**src/rtl/loop_sequencer_if.sv**
```systemverilog
// Handshake bundle between the loop sequencer and its ADC/PID/DAC peripherals.
// The master side is the sequencer; the slave side drives enables and done pulses.
interface loop_sequencer_if;
    logic        en;
    logic        clr_err;
    logic        adc_done;
    logic        pid_done;
    logic        dac_done;
    logic        adc_start;
    logic        pid_start;
    logic        dac_start;
    logic        busy;
    logic [1:0]  state;
    logic [15:0] sample_cnt;
    logic        overrun;
    logic        timeout_err;
    logic [1:0]  err_stage;

    modport master (
        input  en, clr_err, adc_done, pid_done, dac_done,
        output adc_start, pid_start, dac_start, busy, state,
               sample_cnt, overrun, timeout_err, err_stage
    );

    modport slave (
        output en, clr_err, adc_done, pid_done, dac_done,
        input  adc_start, pid_start, dac_start, busy, state,
               sample_cnt, overrun, timeout_err, err_stage
    );
endinterface

```
**src/rtl/loop_sequencer.sv**
```systemverilog
// Periodic ADC -> PID -> DAC control-loop sequencer with per-stage timeout
// and sticky overrun / timeout error reporting.
module loop_sequencer #(
    parameter int unsigned PERIOD  = 64,
    parameter int unsigned TIMEOUT = 48
) (
    input  logic             clk,
    input  logic             rst,
    loop_sequencer_if.master bus
);
    typedef enum logic [1:0] {
        S_IDLE = 2'd0,
        S_ADC  = 2'd1,
        S_PID  = 2'd2,
        S_DAC  = 2'd3
    } state_e;

    localparam logic [15:0] PER_LAST = 16'(PERIOD - 1);
    localparam logic [15:0] TO_LAST  = 16'(TIMEOUT - 1);

    state_e      state_q, state_d;
    logic [15:0] per_q, per_d;
    logic [15:0] stg_q, stg_d;
    logic [15:0] cnt_q, cnt_d;
    logic        adc_start_q, adc_start_d;
    logic        pid_start_q, pid_start_d;
    logic        dac_start_q, dac_start_d;
    logic        overrun_q, overrun_d;
    logic        tmo_q, tmo_d;
    logic [1:0]  err_stage_q, err_stage_d;
    logic        tick;
    logic        stage_to;

    assign tick = bus.en && (per_q == PER_LAST);

    always_ff @(posedge clk or posedge rst) begin
        if (rst) begin
            state_q     <= S_IDLE;
            per_q       <= 16'd0;
            stg_q       <= 16'd0;
            cnt_q       <= 16'd0;
            adc_start_q <= 1'b0;
            pid_start_q <= 1'b0;
            dac_start_q <= 1'b0;
            overrun_q   <= 1'b0;
            tmo_q       <= 1'b0;
            err_stage_q <= 2'd0;
        end else begin
            state_q     <= state_d;
            per_q       <= per_d;
            stg_q       <= stg_d;
            cnt_q       <= cnt_d;
            adc_start_q <= adc_start_d;
            pid_start_q <= pid_start_d;
            dac_start_q <= dac_start_d;
            overrun_q   <= overrun_d;
            tmo_q       <= tmo_d;
            err_stage_q <= err_stage_d;
        end
    end

    always_comb begin
        state_d     = state_q;
        adc_start_d = 1'b0;
        pid_start_d = 1'b0;
        dac_start_d = 1'b0;
        stage_to    = 1'b0;
        per_d       = (bus.en && !tick) ? per_q + 16'd1 : 16'd0;

        // A done in the last allowed cycle takes priority over the timeout.
        unique case (state_q)
            S_IDLE: if (tick) begin
                state_d     = S_ADC;
                adc_start_d = 1'b1;
            end
            S_ADC: if (bus.adc_done) begin
                state_d     = S_PID;
                pid_start_d = 1'b1;
            end else if (stg_q == TO_LAST) begin
                state_d  = S_IDLE;
                stage_to = 1'b1;
            end
            S_PID: if (bus.pid_done) begin
                state_d     = S_DAC;
                dac_start_d = 1'b1;
            end else if (stg_q == TO_LAST) begin
                state_d  = S_IDLE;
                stage_to = 1'b1;
            end
            S_DAC: if (bus.dac_done) begin
                state_d = S_IDLE;
            end else if (stg_q == TO_LAST) begin
                state_d  = S_IDLE;
                stage_to = 1'b1;
            end
            default: state_d = S_IDLE;
        endcase

        stg_d = (state_q == S_IDLE || state_d != state_q) ? 16'd0 : stg_q + 16'd1;
        cnt_d = (state_q == S_DAC && bus.dac_done) ? cnt_q + 16'd1 : cnt_q;

        overrun_d   = overrun_q;
        tmo_d       = tmo_q;
        err_stage_d = err_stage_q;
        if (bus.clr_err) begin
            overrun_d   = 1'b0;
            tmo_d       = 1'b0;
            err_stage_d = 2'd0;
        end
        // Set events are applied after the clear so they win a same-cycle collision.
        if (tick && state_q != S_IDLE) overrun_d = 1'b1;
        if (stage_to) begin
            tmo_d       = 1'b1;
            err_stage_d = state_q;
        end
    end

    assign bus.adc_start   = adc_start_q;
    assign bus.pid_start   = pid_start_q;
    assign bus.dac_start   = dac_start_q;
    assign bus.busy        = (state_q != S_IDLE);
    assign bus.state       = state_q;
    assign bus.sample_cnt  = cnt_q;
    assign bus.overrun     = overrun_q;
    assign bus.timeout_err = tmo_q;
    assign bus.err_stage   = err_stage_q;
endmodule

```
**src/flat_wrapper.sv**
```systemverilog
// flat-port wrapper written by rule: the top's interface ports become plain ports
module loop_sequencer_flat 
#(
    parameter int unsigned PERIOD  = 64,
    parameter int unsigned TIMEOUT = 48
)
  (clk, rst, bus_en, bus_clr_err, bus_adc_done, bus_pid_done, bus_dac_done, bus_adc_start, bus_pid_start, bus_dac_start, bus_busy, bus_state, bus_sample_cnt, bus_overrun, bus_timeout_err, bus_err_stage);
  loop_sequencer_if bus_i ();
  input  logic clk;
  input  logic rst;
  input wire logic [$bits(bus_i.en)-1:0] bus_en;
  input wire logic [$bits(bus_i.clr_err)-1:0] bus_clr_err;
  input wire logic [$bits(bus_i.adc_done)-1:0] bus_adc_done;
  input wire logic [$bits(bus_i.pid_done)-1:0] bus_pid_done;
  input wire logic [$bits(bus_i.dac_done)-1:0] bus_dac_done;
  output wire logic [$bits(bus_i.adc_start)-1:0] bus_adc_start;
  output wire logic [$bits(bus_i.pid_start)-1:0] bus_pid_start;
  output wire logic [$bits(bus_i.dac_start)-1:0] bus_dac_start;
  output wire logic [$bits(bus_i.busy)-1:0] bus_busy;
  output wire logic [$bits(bus_i.state)-1:0] bus_state;
  output wire logic [$bits(bus_i.sample_cnt)-1:0] bus_sample_cnt;
  output wire logic [$bits(bus_i.overrun)-1:0] bus_overrun;
  output wire logic [$bits(bus_i.timeout_err)-1:0] bus_timeout_err;
  output wire logic [$bits(bus_i.err_stage)-1:0] bus_err_stage;
  assign bus_i.en = bus_en;
  assign bus_i.clr_err = bus_clr_err;
  assign bus_i.adc_done = bus_adc_done;
  assign bus_i.pid_done = bus_pid_done;
  assign bus_i.dac_done = bus_dac_done;
  assign bus_adc_start = bus_i.adc_start;
  assign bus_pid_start = bus_i.pid_start;
  assign bus_dac_start = bus_i.dac_start;
  assign bus_busy = bus_i.busy;
  assign bus_state = bus_i.state;
  assign bus_sample_cnt = bus_i.sample_cnt;
  assign bus_overrun = bus_i.overrun;
  assign bus_timeout_err = bus_i.timeout_err;
  assign bus_err_stage = bus_i.err_stage;
  loop_sequencer #(.PERIOD(PERIOD), .TIMEOUT(TIMEOUT)) u_core (.clk(clk), .rst(rst), .bus(bus_i));
endmodule
```
**config.mk**
```make
export PLATFORM = ihp-sg13g2
export DESIGN_NAME = loop_sequencer_flat
export DESIGN_NICKNAME = d
export VERILOG_FILES = /design/src/rtl/loop_sequencer_if.sv /design/src/rtl/loop_sequencer.sv /design/src/flat_wrapper.sv
export SDC_FILE = /design/constraint.sdc
export NUM_CORES = 1
export LEC_CHECK = 0
export ABC_AREA = 0
export BUFFER_PORTS_ARGS = -buffer_cell sg13g2_buf_1
export CAP_MARGIN = 40
export CORE_ASPECT_RATIO = 1.1
export CORE_UTILIZATION = 57
export CTS_CLUSTER_SIZE = 4
export DETAILED_ROUTE_END_ITERATION = 7
export PLACE_DENSITY = 0.88
export SLEW_MARGIN = 25
export SYNTH_ARGS = -nofsm -noshare
export SYNTH_HDL_FRONTEND = slang
export SYNTH_SLANG_ARGS = --single-unit
```
**constraint.sdc**
```tcl
create_clock -name clk -period 2.4 [get_ports clk]
set_clock_uncertainty 0.15 [all_clocks]
set_input_delay 0.12 -clock clk [delete_from_list [all_inputs] [get_ports clk]]
set_output_delay 0.12 -clock clk [all_outputs]
set_load 0.02 [all_outputs]
```
**ihp-sg13g2_excerpts/config.mk**
```make
# From ihp-sg13g2/config.mk (excerpt)
# The design's config.mk overrides what is set with ?=.
export DONT_USE_CELLS += \
sg13g2_lgcp_1 \
sg13g2_sighold \
sg13g2_slgcp_1 \
sg13g2_dfrbp_2
export MIN_ROUTING_LAYER    ?= Metal2
export MAX_ROUTING_LAYER    ?= Metal5
```
**ihp-sg13g2_excerpts/tech.lef**
```lef
# From ihp-sg13g2/lef/sg13g2_tech.lef (excerpt)
LAYER Metal1
  TYPE ROUTING ;
  DIRECTION HORIZONTAL ;
  PITCH 0.42 ;
  WIDTH 0.16 ;
END Metal1
LAYER Metal2
  TYPE ROUTING ;
  DIRECTION VERTICAL ;
  PITCH 0.48 ;
  WIDTH 0.20 ;
END Metal2
LAYER Metal3
  TYPE ROUTING ;
  DIRECTION HORIZONTAL ;
  PITCH 0.42 ;
  WIDTH 0.20 ;
END Metal3
LAYER Metal4
  TYPE ROUTING ;
  DIRECTION VERTICAL ;
  PITCH 0.48 ;
  WIDTH 0.20 ;
END Metal4
LAYER Metal5
  TYPE ROUTING ;
  DIRECTION HORIZONTAL ;
  PITCH 0.42 ;
  WIDTH 0.20 ;
END Metal5
# From ihp-sg13g2/lef/sg13g2_stdcell.lef (excerpt)
SITE CoreSite
  CLASS CORE ;
  SIZE 0.48 BY 3.78 ;
END CoreSite
```
**ihp-sg13g2_excerpts/setRC.tcl**
```tcl
# From ihp-sg13g2/setRC.tcl (excerpt)
# kohm/um and pF/um, for estimates until the routed wires are extracted.
set_layer_rc -layer Metal2 -resistance 2.53519E-03 -capacitance 1.69121E-04
set_layer_rc -layer Metal3 -resistance 1.54329E-03 -capacitance 1.82832E-04
set_layer_rc -layer Metal4 -resistance 6.31424E-04 -capacitance 1.66454E-04
set_layer_rc -layer Metal5 -resistance 6.84051E-04 -capacitance 8.57431E-05
set_wire_rc -signal -resistance 2.07259E-03 -capacitance 1.73072E-04
set_wire_rc -clock -resistance 2.48603E-03 -capacitance 1.44812E-04
```
**ihp-sg13g2_excerpts/cells.lib**
```liberty
/* An excerpt, not the whole library; the values are those that the flow read. It holds, for a
   selection of cell families, the type with the most total area after synthesis (run 1). It also
   covers part of the worst setup path after synthesis (run 1). Delay tables are given for some arcs
   of that path, cut to the rows and columns near its slews and loads. Of an arc's conditions, only
   those that set its delay on the path are kept. The other tables are samples, cut to their first
   index points. Everything else is left out. */
/* ihp-sg13g2/lib/sg13g2_stdcell_typ_1p20V_25C.lib */
library (sg13g2_stdcell_typ_1p20V_25C) {
  delay_model : table_lookup;
  capacitive_load_unit (1,pf);
  leakage_power_unit : "1pW";
  time_unit : "1ns";
  voltage_unit : "1V";
  nom_temperature : 25;
  nom_voltage : 1.2;
  operating_conditions (sg13g2_stdcell_typ_1p20V_25C) {
    process : 1;
    temperature : 25;
    voltage : 1.2;
  }
  power_lut_template (POWER_7x7ds1) {
    variable_1 : input_transition_time;
    variable_2 : total_output_net_capacitance;
  }
  lu_table_template (TIMING_DELAY_7x7ds1) {
    variable_1 : input_net_transition;
    variable_2 : total_output_net_capacitance;
  }
  power_lut_template (passive_POWER_7x1ds1) {
    variable_1 : input_transition_time;
  }
  cell (sg13g2_dfrbpq_1) {
    area : 48.9888;
    cell_leakage_power : 510.516;
    pin (Q) {
      direction : "output";
      function : "IQ";
      timing () {
        related_pin : "CLK";
        timing_sense : non_unate;
        timing_type : rising_edge;
        cell_rise (TIMING_DELAY_7x7ds1) {
          index_1 ("0.0186, 0.0966");
          index_2 ("0.039, 0.0648");
          values ( \
            "0.264872, 0.336742", \
            "0.303134, 0.374646" \
          );
        }
      }
    }
    pin (CLK) {
      direction : "input";
      capacitance : 0.00276968;
      internal_power () {
        rise_power (passive_POWER_7x1ds1) {
          index_1 ("0.0186, 0.0966, 0.174");
          values ( \
            "0.0110468, 0.0106605, 0.0106869" \
          );
        }
      }
    }
    pin (D) {
      direction : "input";
      capacitance : 0.00141962;
    }
    pin (RESET_B) {
      direction : "input";
      capacitance : 0.00508666;
    }
    ff (IQ,IQN) {
      clear : "RESET_B'";
      clocked_on : "CLK";
      next_state : "D";
    }
  }
  cell (sg13g2_nand4_1) {
    area : 10.8864;
    cell_leakage_power : 91.5718;
    pin (Y) {
      direction : "output";
      function : "!(A*B*C*D)";
      timing () {
        related_pin : "D";
        timing_sense : negative_unate;
        timing_type : combinational;
        cell_fall (TIMING_DELAY_7x7ds1) {
          index_1 ("0.174, 0.3294");
          index_2 ("0.001, 0.0234");
          values ( \
            "0.1265, 0.313436", \
            "0.15249, 0.354015" \
          );
        }
      }
    }
    pin (A) {
      direction : "input";
      capacitance : 0.00287103;
    }
    pin (B) {
      direction : "input";
      capacitance : 0.00301034;
    }
    pin (C) {
      direction : "input";
      capacitance : 0.00302907;
    }
    pin (D) {
      direction : "input";
      capacitance : 0.00299934;
    }
  }
  cell (sg13g2_nor2_1) {
    area : 7.2576;
    cell_leakage_power : 82.9235;
    pin (Y) {
      direction : "output";
      function : "!(A+B)";
    }
    pin (A) {
      direction : "input";
      capacitance : 0.00304068;
    }
    pin (B) {
      direction : "input";
      capacitance : 0.00291906;
    }
  }
  cell (sg13g2_nor3_2) {
    area : 16.3296;
    pin (Y) {
      direction : "output";
      function : "!(A+B+C)";
      timing () {
        related_pin : "B";
        timing_sense : negative_unate;
        timing_type : combinational;
        cell_rise (TIMING_DELAY_7x7ds1) {
          index_1 ("0.174, 0.3294");
          index_2 ("0.001, 0.0468");
          values ( \
            "0.103805, 0.324675", \
            "0.121817, 0.374676" \
          );
        }
      }
    }
    pin (A) {
      direction : "input";
      capacitance : 0.00575969;
    }
    pin (B) {
      direction : "input";
      capacitance : 0.0057518;
    }
    pin (C) {
      direction : "input";
      capacitance : 0.00557185;
    }
  }
  cell (sg13g2_xnor2_1) {
    area : 14.5152;
    cell_leakage_power : 194.767;
    pin (Y) {
      direction : "output";
      function : "!(A^B)";
      timing () {
        related_pin : "B";
        timing_sense : positive_unate;
        timing_type : combinational;
        when : "A";
        cell_fall (TIMING_DELAY_7x7ds1) {
          index_1 ("0.0966, 0.174, 0.3294");
          index_2 ("0.001, 0.0234");
          values ( \
            "0.103958, 0.197621", \
            "0.124748, 0.219568", \
            "0.154555, 0.252014" \
          );
        }
      }
      internal_power () {
        related_pin : "B";
        rise_power (POWER_7x7ds1) {
          index_1 ("0.0186, 0.0966");
          index_2 ("0.001, 0.0234");
          values ( \
            "0.00795466, 0.0079216", \
            "0.00761747, 0.00777512" \
          );
        }
      }
    }
    pin (A) {
      direction : "input";
      capacitance : 0.00562179;
    }
    pin (B) {
      direction : "input";
      capacitance : 0.00508831;
    }
  }
}
```
**Word level (Yosys, flattened, before mapping)**

Cells that the tools add are included.

- Bitwise logic cells: 0
- $add $sub $neg: 3
- Shifts and indexed selects: 0
- Div/mod/pow operators: 0
- Mux-type cells: 24
- Eq/ne operators: 6
- $lt $le $gt $ge: 0
- Multipliers: 0
- Reductions and logical operators: 10

Operators with widths:

| kind | number |
|---|---|
| $add A16 B1 Y16 const B | 3 |
| $eq A16 B6 Y1 const B | 2 |
| $mux W16 | 2 |
| $mux W2 | 7 |
| $mux W1 | 13 |
| $pmux W2 S4 | 1 |
| $reduce_bool A2 Y1 | 3 |
| $eq A2 B2 Y1 const B | 2 |
| $logic_and A1 B1 Y1 | 4 |
| $pmux W1 S3 | 1 |
| $eq A2 B1 Y1 const B | 1 |
| $logic_not A2 Y1 | 1 |
| $ne A2 B2 Y1 | 1 |
| $logic_not A1 Y1 | 1 |
| $logic_or A1 B1 Y1 | 1 |

- Bits in latches: 0
- Memories kept: 0
- Logic and storage cells: 53
- Bits of input ports: 7
- Bits in read-only memories: 0
- RAM bits: 0
- Bits in registers: 57

**Depth between registers and ports, before layout**

Gate-level depths: netlist (run 1).

- Depth after elaboration: 7
- Mapped depth: 6
- Gate-level depth less buffers: 4

**Least setup slack after synthesis (run 1)**

OpenSTA, ideal clock, no wires.

- Path type: reg2reg
- Start point: reg u_core.state_q[1] (netlist: u_core.bus.state[1])
- End point: reg u_core.cnt_q[15] (netlist: u_core.bus.sample_cnt[15])
- Path slack: 1.071 ns
- Data required time: 2.126 ns
- Data arrival time: 1.055 ns
- Clock period less this slack: 1.329 ns
- Path buffers: 0
- Stages on the path, launching flop included: 5
- Setup time: 0.124 ns
- Cells stage by stage: dfrbpq_1 nand4_1 nor3_2 nand4_1 xnor2_1

- Cells in the longest elaborated chain, start to end: 2

Ends and longest elaborated chain:

| element | line | RTL |
|---|---|---|
| from (decl) | loop_sequencer.sv:21 | `state_e state_q, state_d;` |
| from (signal assigned) | loop_sequencer.sv:49 | `state_q <= state_d;` |
| $eq A2 B2 Y1 | loop_sequencer.sv:100 | `cnt_d = (state_q == S_DAC && bus.dac_done) ? cnt_q + 16'd1 : cnt_q;` |
| $logic_and A1 B1 Y1 | loop_sequencer.sv:100 |  |
| to (signal assigned) | loop_sequencer.sv:52 | `cnt_q <= cnt_d;` |
| to (decl) | loop_sequencer.sv:24 | `logic [15:0] cnt_q, cnt_d;` |

Every way passes these cells.
A chain may end at the register's enable or synchronous reset.

**Worst setup path in the final report (run 1)**

- Start point: reg u_core.stg_q[10]
- End point: reg u_core.stg_q[3]

- Cells in the longest elaborated chain, start to end: 7
- Elaborated cells between the ends (all ways): 9
- Classes of those cells: 2 x eq/ne; 6 x mux; 1 x reduce/logical

Ends and longest elaborated chain:

| element | line | RTL |
|---|---|---|
| from (decl) | loop_sequencer.sv:23 | `logic [15:0] stg_q, stg_d;` |
| from (signal assigned) | loop_sequencer.sv:51 | `stg_q <= stg_d;` |
| $eq A16 B6 Y1 * | loop_sequencer.sv:79, loop_sequencer.sv:86, loop_sequencer.sv:92 |  |
| $mux W2 * | loop_sequencer.sv:79, loop_sequencer.sv:86, loop_sequencer.sv:92 |  |
| $mux W2 (on tied branches) | loop_sequencer.sv:90, loop_sequencer.sv:76, loop_sequencer.sv:83 |  |
| $pmux W2 S4 * | loop_sequencer.sv:71 | `unique case (state_q)` |
| $ne A2 B2 Y1 * | loop_sequencer.sv:99 | `stg_d = (state_q == S_IDLE \|\| state_d != state_q) ? 16'd0 : stg_q + 16'd1;` |
| $logic_or A1 B1 Y1 * | loop_sequencer.sv:99 |  |
| $mux W16 * | loop_sequencer.sv:99 |  |
| via u_core.stg_d[3] | loop_sequencer.sv:23 |  |

Mark *: on every way through the listed nets, which the timed path passes. The rest lies on a longest branch.

**The excerpt's cells in the synthesized netlist (run 1)**

Instances and area:

| cell type | number | area (µm²) |
|---|---|---|
| dfrbpq_1 | 57 | 2792.4 |
| xnor2_1 | 33 | 479.0 |
| nor2_1 | 35 | 254.0 |
| nand4_1 | 15 | 163.3 |
| nor3_2 | 1 | 16.3 |
| types not in the excerpt (21) | 120 | 1184.8 |
| total | 261 | 4889.8 |

**Slew, load and delay along the worst setup path after synthesis (run 1)**

OpenSTA, ideal clock, no wires.

- Path type: reg2reg
- Clock arrival at the launching flip-flop: 0.0000 ns

Arc by arc:

| cell type | arc | edge in and out | input transition (ns) | load (pF) | arc delay (ns) | output arrival (ns) |
|---|---|---|---|---|---|---|
| dfrbpq_1 | CLK->Q | rise->rise | 0.0000 | 0.0457 | 0.2746 | 0.2746 |
| nand4_1 | B->Y | rise->fall | 0.1926 | 0.0169 | 0.2607 | 0.5352 |
| nor3_2 | B->Y | fall->rise | 0.2299 | 0.0269 | 0.2418 | 0.7771 |
| nand4_1 | D->Y | rise->fall | 0.2177 | 0.0051 | 0.1685 | 0.9456 |
| xnor2_1 | B->Y | fall->fall | 0.1093 | 0.0014 | 0.1092 | 1.0547 |

- Data arrival time: 1.0547 ns
- Data required time: 2.1257 ns
- Path slack: 1.0710 ns

==> metrics.txt, run 1 <==
Final Hold Viols=0; Synth Net Count=268; Comb power frac=0.099; GRT Util Overall=0.0705; Vias=1993; Port Buffers=32; Yosys warning count=1; DIE WIDTH=123 µm; worst setup margin=~0.88 ns; Root Buffer=buf_4; WS Path Type=reg -> reg; # clock sinks=57; slew margin rel.=0.851; Net count, final=333; gr ovfl total=0; RSZ-0062 raised after global routing=no; Internal=roughly 2 mW; initial antenna violation count=0; CTS Buffer Depth=2; H-tree levels=4; maximum vdd drop=0.00290 V; critical path, cell by cell=nor4_1 > and4_1 > a21o_1 > buf_1 > buf_1 > nor2_1; Routed WL per cell=between 20 and 25 µm; most frequent CP cell=buf_1; setup TNS=0 ns; outcome=finished with violations; failing checks=fanout limit; Worst-path clk slew=~0.030 ns; Worst-Margin Slew=0.374 ns; commonest non-fill, non-tap cell in the layout=dfrbpq_1; top cells by area, synth=dfrbpq_1 (57%), xnor2_1 (9.8%), nor2_1 (5.2%); CP max stage cell=nor4_1; reg2reg path depth=6; CTS tree=done; pins over their fanout limit=1; area leader, netlist=dfrbpq_1; Final min period=1.52 ns; Residual DRC=0; post-place setup slack=a little under 0.9 ns; Critical Path Sink Type=flop; routed wire length=7650 µm; leakage=196 nW; CP arrival=1.57 ns; Synth cell types=26; Initial Util=0.589; Worst Hold End=u_core.bus.sample_cnt[12]; Die H=132 µm; max_cap viols=0; antenna viol nets, final=0; Pins Over Slew Limit=0; Hold Path Depth=1; Final setup viols=0; Largest stage delay, worst path=about 0.25 ns; synthesized area per cell=18.7 µm²; diodes inserted=0; largest net degree at the start of global routing=17; Critical R2R Capture=u_core.stg_q[3]; fill count=380; vias per cell=6.02; Mapped Area=around 4900 µm²; first-pass GRT wire length=12700 µm; Flop pwr share=0.587; share of layout cells above drive strength 1=0.0544; die area=about 16000 µm²; min-delay src=u_core.bus.sample_cnt[12]; Seq cells post-synth=57; setup slack, reg-to-reg=approximately 0.9 ns; drt first pass iters=4; total core area=8300 µm²; worst skew pair latency=0.32 ns; DP Wirelength=5780 µm; tap cells=0; critical path peak fanout=8; postcts setup bufs=0; Switching Share=0.193; element type at the critical path start=flop; commonest cells after routing, fill and taps aside=dfrbpq_1 (57), buf_1 (46), nor2_1 (35); CTS hold repair buffers=7; post-cts gate resize count=0; vias in the first global route=between 2000 and 2500; Fmax achieved=658 MHz; DRT iter0 DRCs=around 110; RR Startpoint=u_core.stg_q[10]; post-synthesis sequential area ratio=0.571; Final Wtd Congestion=around 0.49; Syn Inst Count=261; sw power=0.478 mW; power density over the cells=roughly 430 nW/µm²; worst hold path class=reg -> reg; Final period util=0.633; total CTS buffers=17; Rows=25; Required @ worst endpoint=2.46 ns; area delta synth->final=16.5%; I/O pin count=33; Synth top area share=0.571; Clk pwr share=0.313
cell usage after synthesis:
| cell | number |
|---|---|
| dfrbpq_1 | 57 |
| nor2_1 | 35 |
| xnor2_1 | 33 |
| nand2_1 | 17 |
| nand4_1 | 15 |
| inv_1 | 13 |
| nand3_1 | 12 |
| xor2_1 | 11 |
| nor3_1 | 10 |
| nor4_1 | 9 |
| and4_1 | 7 |
| o21ai_1 | 6 |
| and2_1 | 5 |
| nand2b_1 | 5 |
| buf_1 | 4 |
| nor2b_1 | 4 |
| a21oi_1 | 3 |
| mux2_1 | 3 |
| buf_2 | 2 |
| or2_1 | 2 |
| or3_1 | 2 |
| or4_1 | 2 |
| a21o_1 | 1 |
| and3_1 | 1 |
| buf_8 | 1 |
| nor3_2 | 1 |
final cells by class:
type                            instances  area (µm²)  area share
Clock buffer                           17         392      0.0688
Sequential cell                        57        2790       0.490
Inverter                               13        70.8      0.0124
Multi-Input combinational cell        184        1960       0.343
Clock inverter                          7        38.1     0.00669
Timing Repair Buffer                   53         448      0.0787
state kept, by name, summed over array words and instances, names as in the netlist:
register and flops:
u_core.bus.err_stage 2, u_core.bus.state 2, u_core.per_q 16, u_core.bus.overrun 1, u_core.bus.pid_start 1, u_core.bus.dac_start 1, u_core.bus.timeout_err 1, u_core.bus.adc_start 1
u_core.bus.sample_cnt 16, u_core.stg_q 16
power groups by stage:
stage	Sequential, mW	Combinational, mW	Clock, mW
floorplan	1.49	0.139	0
global placement	1.46	0.234	0
detailed placement	1.47	0.243	0
CTS	1.45	0.251	0.790
global route	1.46	0.272	0.832
finish	1.45	0.246	0.776
stage by stage:
stage	utilization	hold slack, ns	instances	power, mW	instance area, µm²
after floorplan	-	0.0512	261	1.63	4890
after global placement	0.621	0.119	300	1.70	5150
after detailed placement	0.621	0.132	300	1.71	5150
after CTS	0.686	0.140	331	2.50	5700
after global routing	0.686	0.148	331	2.57	5700
final	0.686	0.139	331	2.48	5700
kinds of logic (layout without fill, tap and decap cells):
kind of cell    after synthesis  count (layout)  synth area share
mux                           3               3            0.0111
flops                        57              57             0.571
compound gates               10              10            0.0193
simple gates                127             127             0.239
xor+xnor                     44              44             0.131
buf+inv                      20              90            0.0289
routing by layer:
layer   wire [µm]  track usage  up-vias
Metal1          -            -     1069
Metal2       4490        0.197      878
Metal3       3000       0.0982       46
Metal4        157            0        0
Metal5          0            0        -
critical path, delay by kind of cell, from the launching register on:
family                 cells  cell delay [ns]
buffers and inverters      2             0.31
DFF                        1             0.21
AOI/OAI and AO/OA          1             0.19
and+or+nand+nor            3             0.55
worst max path at each step:
stage | startpoint | end | slack, ns | cells past startpoint
floorplan | rst | u_core.bus.adc_start | 0.92 | 1
detailed placement | u_core.bus.state[1] | u_core.bus.sample_cnt[15] | 0.89 | 5
finish | u_core.stg_q[10] | u_core.stg_q[3] | 0.88 | 6
global route | u_core.bus.state[1] | u_core.bus.sample_cnt[15] | 0.76 | 5
global placement | u_core.stg_q[8] | u_core.stg_q[3] | 0.98 | 6
CTS | u_core.bus.state[1] | u_core.bus.sample_cnt[15] | 0.88 | 5
No activity file was read; power rests on OpenSTA's default activity.
==> run 2, diff against run 1 <==
Clock period 2.4 ns to 1.4 ns, I/O delays scaled along.
==> run 2 against run 1 <==
The run still ends with fanout limit unresolved. Core utilization increased by 1.2 points. Final cell count grew 2.4%. Non-clock buffer count is 8 higher. Via count rose by 5.3%. Total power rose by 72%. Register-to-register slack worse by 0.80 ns. Worst setup slack got worse by 0.80 ns. Flip-flop and latch count is the same. Critical endpoint is now u_core.bus.sample_cnt[12]. Largest power group unchanged.
==> metrics.txt, run 2 (same netlist as run 1, synthesis figures left out) <==
drt first pass iters=4 (unchanged); element type at the critical path start=flop; Die H=132 µm (unchanged); pins over their fanout limit=1 (unchanged); initial antenna violation count=0 (unchanged); post-place setup slack=0.0806 ns (-0.807 ns); DP Wirelength=5690 µm (-1.5%); CP arrival=1.37 ns (-0.20 ns); Final min period=1.32 ns (-0.202 ns); Required @ worst endpoint=1.46 ns (-1.00 ns); Pins Over Slew Limit=0 (unchanged); Initial Util=0.589 (unchanged); vias per cell=6.19 (+2.8%); # clock sinks=57 (unchanged); crit path launch=u_core.bus.state[0]; Final period util=0.941 (+0.308); total core area=8300 µm² (unchanged); Net count, final=341 (+2.4%); share of layout cells above drive strength 1=0.0796 (+0.0253); leakage=193 nW (-1.6%); WS Path Type=reg -> reg; maximum vdd drop=0.00374 V (+29%); commonest cells after routing, fill and taps aside=dfrbpq_1 (57), buf_1 (50), nor2_1 (35); failing checks=fanout limit; area delta synth->final=18.6%; sw power=0.834 mW (+75%); Routed WL per cell=23.1 µm (about the same); RSZ-0062 raised after global routing=no; Final Hold Viols=0 (unchanged); Final setup viols=0 (unchanged); setup TNS=0 ns (unchanged); I/O pin count=33 (unchanged); routed wire length=7830 µm (+2.4%); register area=2790 µm² (unchanged); power density over the cells=736 nW/µm² (+69%); diodes inserted=0 (unchanged); critical path peak fanout=8 (unchanged); DRT iter0 DRCs=161 (+49%); reg2reg path depth=4 (-2); Total Power=4.27 mW (+72%); Clk pwr share=0.313 (about the same); Worst-path clk slew=0.03 ns (about the same); largest net degree at the start of global routing=17 (unchanged); max_cap viols=0 (unchanged); first-pass GRT wire length=12900 µm (+1.6%); Root Buffer=buf_4; worst setup margin=0.0831 ns (-0.798 ns); outcome=finished with violations; Hold Slack=0.135 ns (-0.00418 ns); vias in the first global route=2046 (+1.4%); fill count=367 (-3.4%); CTS Buffer Depth=2 (unchanged); CTS tree=done; slew margin rel.=0.900 (+0.0494); setup slack, reg-to-reg=0.08 ns (-0.80 ns); RR Startpoint=u_core.bus.state[0]; Flop pwr share=0.585 (-0.002); Fmax achieved=759 MHz (+15%); Comb power frac=0.103 (+0.004); area occupied by multi-input gates=1980 µm² (+1.5%); H-tree levels=4 (unchanged); Internal=3.44 mW (+72%); total CTS buffers=17 (unchanged); Switching Share=0.195 (+0.00247); tap cells=0 (unchanged); Final Wtd Congestion=0.494 (about the same); gr ovfl total=0 (unchanged); worst skew pair latency=0.32 ns (about the same); Rows=25 (unchanged); antenna viol nets, final=0 (unchanged); Critical Path Sink Type=flop; Vias=2099 (+5.3%); DIE WIDTH=123 µm (unchanged); die area=16300 µm² (unchanged); worst hold path class=reg -> reg; Critical R2R Capture=u_core.bus.sample_cnt[12]; Residual DRC=0 (unchanged); Port Buffers=32 (unchanged); GRT Util Overall=0.0708 (+0.000372); commonest non-fill, non-tap cell in the layout=dfrbpq_1; Worst-Margin Slew=0.250 ns (-0.124 ns); Critical Path End=u_core.bus.sample_cnt[12]
[run 2: per-stage QoR]
stage	instances	utilization	instance area [µm²]
finish	339	0.699	5800
global route	339	0.699	5800
CTS	338	0.692	5750
detailed placement	308	0.629	5220
global placement	308	0.629	5220
floorplan	261	-	4890
[run 2: worst min path at each step]
stage	slack [ns]	start	cells past startpoint	to
floorplan	0.001	bus_clr_err	1	u_core.bus.overrun
global placement	0.09	bus_adc_done	3	u_core.bus.pid_start
detailed placement	0.09	bus_adc_done	3	u_core.bus.pid_start
CTS	0.13	bus_adc_done	4	u_core.bus.pid_start
global route	0.14	bus_adc_done	4	u_core.bus.pid_start
finish	0.14	u_core.bus.sample_cnt[15]	1	u_core.bus.sample_cnt[15]
[run 2: cell type report]
class | instances | share of cell area
Timing Repair Buffer | 61 | 0.0898
Inverter | 13 | 0.0125
Clock buffer | 17 | 0.0676
Multi-Input combinational cell | 184 | 0.342
Sequential cell | 57 | 0.481
Clock inverter | 7 | 0.00657
[run 2: routing by layer]
layer	wire [µm]	vias to the layer above	track usage
Metal5	11	-	0
Metal4	366	5	0.00145
Metal3	3000	59	0.0937
Metal2	4450	954	0.204
Metal1	-	1081	-
[run 2: critical path: stages (launching register included)]
cell,delay [ns]
dfrbpq_1,0.25
nand4_1,0.23
nor3_1,0.27
nand4_1,0.19
xnor2_1,0.11
[run 2: power by group through the flow]
| stage | combinational (mW) | clock (mW) | sequential, mW |
|---|---|---|---|
| 6_report | 0.438 | 1.33 | 2.50 |
| 2_1_floorplan | 0.238 | 0 | 2.56 |
| 3_3_place_gp | 0.416 | 0 | 2.51 |
| 3_5_place_dp | 0.421 | 0 | 2.52 |
| 5_1_grt | 0.484 | 1.44 | 2.51 |
| 4_1_cts | 0.442 | 1.36 | 2.49 |
[run 2: timing repair]
action,in CTS,in global routing
setup endpoints to repair,0,13
hold buffers,6,0
endpoints found under the hold margin,18,0
setup buffers,0,1
gates resized for setup,0,3
==> run 3, diff against run 2 <==
Settings changed: CELL_PAD_IN_SITES_DETAIL_PLACEMENT set to 0, CELL_PAD_IN_SITES_GLOBAL_PLACEMENT set to 1, CORE_UTILIZATION 57 to 47.
==> run 3 against run 2 <==
Combinational power fell by 2%. Core utilization down 11 points. Wire length grew 0.11%. Sequential power about the same. First-iteration DRC count increased by 14%. Worst hold slack got worse by 0.0066 ns. Critical path depth up 1. The flow still finishes with violations (fanout limit). Final cell count up 2.1%. Register-to-register slack improved by 0.03 ns. Highest routed layer is now Metal4. Via count decreased by 0.48%. Worst setup slack improved by 0.028 ns.
==> metrics.txt, run 3 (same netlist as run 1, synthesis figures left out) <==
Routed WL per cell=22.7 µm (-1.9%); element type at the critical path start=flop; pins over their fanout limit=1 (unchanged); Final min period=1.29 ns (-0.0279 ns); Final setup viols=0 (unchanged); Total Power=4.27 mW (about the same); slew margin rel.=0.913 (+0.0125); vias per cell=6.04 (-2.5%); Final Hold Viols=0 (unchanged); outcome=finished with violations; DRT iter0 DRCs=184 (+14%); first-pass GRT wire length=13000 µm (+0.95%); Root Buffer=buf_4; max_cap viols=0 (unchanged); tap cells=0 (unchanged); Net count, final=348 (+2.1%); worst skew pair latency=0.33 ns (about the same); setup TNS=0 ns (unchanged); total CTS buffers=17 (unchanged); I/O pin count=33 (unchanged); DP Wirelength=5860 µm (+3.0%); CP arrival=1.35 ns (-0.02 ns); WS Path Type=reg -> reg; Comb power frac=0.100 (-0.003); commonest non-fill, non-tap cell in the layout=dfrbpq_1; Pins Over Slew Limit=0 (unchanged); Final period util=0.921 (-0.0199); Port Buffers=32 (unchanged); initial antenna violation count=0 (unchanged); Critical Path Sink Type=flop; Clk pwr share=0.315 (+0.002); critical path, cell by cell=nor4_2 > and4_1 > a21o_1 > buf_2 > nor2_1; share of layout cells above drive strength 1=0.0809 (+0.00128); sw power=0.831 mW (-0.32%); Required @ worst endpoint=1.46 ns (about the same); CTS tree=done; DIE WIDTH=132 µm (+7.3%); die area=18800 µm² (+15%); Flop pwr share=0.585 (about the same); vias in the first global route=2091 (+2.2%); Vias=2089 (-0.48%); CP max stage cell=dfrbpq_1; Switching Share=0.195 (-0.000486); Residual DRC=0 (unchanged); failing checks=fanout limit; diodes inserted=0 (unchanged); Worst-Margin Slew=0.219 ns (-0.0312 ns); Rows=27 (+8.0%); placed cell area=5270 µm² (+0.97%); Largest stage delay, worst path=0.21 ns (-0.06 ns); CTS Buffer Depth=2 (unchanged); critical path peak fanout=8 (unchanged); worst hold path class=reg -> reg; Initial Util=0.494 (-0.0949); commonest cells after routing, fill and taps aside=dfrbpq_1 (57), buf_1 (55), nor2_1 (35); maximum vdd drop=0.00563 V (+51%); post-place setup slack=0.0383 ns (-0.0423 ns); RSZ-0062 raised after global routing=no; total core area=9900 µm² (+19%); power density over the cells=729 nW/µm² (-0.97%); Design Area, Final=5850 µm² (+0.91%); antenna viol nets, final=0 (unchanged); CP bufs+invs=1 (+1); # clock sinks=57 (unchanged); Final Wtd Congestion=0.444 (-10%); delay-heaviest family, CP=simple AND/OR/NAND/NOR gates; reg2reg path depth=5 (+1); Fmax achieved=776 MHz (+2.2%); area delta synth->final=19.7%; Worst-path clk slew=0.03 ns (about the same); largest net degree at the start of global routing=17 (unchanged); gr ovfl total=0 (unchanged); Internal=3.43 mW (about the same); H-tree levels=4 (unchanged); number of cells on the critical path=5 (+1); Die H=142 µm (+7.4%); Hold Path Depth=1 (unchanged); routed wire length=7840 µm (+0.11%); drt first pass iters=4 (unchanged); GRT Util Overall=0.0623 (-0.00856); worst setup margin=0.111 ns (+0.0279 ns); leakage=286 nW (+48%)
-- run 3: changes by cell type in the layout (fill, tap and decap cells not counted) --
cell	delta
buf_1	+5
buf_2	+1
buf_4	+1
nor3_1	+1
nor3_2	-1
-- run 3: stage by stage --
step,hold WS [ns],utilization,std cells
final,0.129,0.591,346
after global routing,0.128,0.591,346
after CTS,0.132,0.586,344
after detailed placement,0.101,0.533,314
after global placement,0.0992,0.533,314
after floorplan,0.00121,-,261
-- run 3: layout make-up --
| cell class | count | area (µm²) |
|---|---|---|
| fillers | 507 | 4040 |
| flip-flops and latches | 57 | 2790 |
| multi-input cells | 184 | 1980 |
| repair buffers | 68 | 581 |
| clock buffers | 17 | 392 |
| inverters | 13 | 72.6 |
| clock inverters | 7 | 38.1 |
-- run 3: power groups by stage --
stage	Sequential [mW]	Clock, mW	Combinational (mW)
2_1_floorplan	2.56	0	0.238
3_3_place_gp	2.51	0	0.420
3_5_place_dp	2.52	0	0.425
4_1_cts	2.50	1.36	0.438
5_1_grt	2.52	1.45	0.479
6_report	2.50	1.34	0.428
-- run 3: worst reg2reg max path, delay by kind of cell (launching register included) --
kind                   cells  stage delay, ns
buffers and inverters      1            0.16
AO/OA/AOI/OAI              1            0.19
AND/OR/NAND/NOR            3            0.45
flip-flops                 1            0.21
-- run 3: repair_timing --
item,CTS,global route
setup buffers,0,2
hold buffers,6,0
endpoints found under the hold margin,27,0
resized for setup,0,2
setup endpoints to repair,0,19
-- run 3: layer usage --
layer	GRT usage	up-vias	wire length, µm	share of wire
Metal1	-	1100	-	-
Metal2	0.168	951	4360	0.56
Metal3	0.0905	38	3300	0.42
Metal4	0.000765	0	179	0.023
Metal5	0	-	0	0
-- run 3: path summary, 6_finish.rpt --
kind                                            from                         to  slack [ns]
min reg2reg                u_core.bus.sample_cnt[15]  u_core.bus.sample_cnt[15]        0.13
min                        u_core.bus.sample_cnt[15]  u_core.bus.sample_cnt[15]        0.13
max                                 u_core.stg_q[10]            u_core.stg_q[2]        0.11
min in group asynchronous                        rst            u_core.per_q[9]        0.25
max in group asynchronous                        rst            u_core.stg_q[4]        0.46
max reg2reg                         u_core.stg_q[10]            u_core.stg_q[2]        0.11
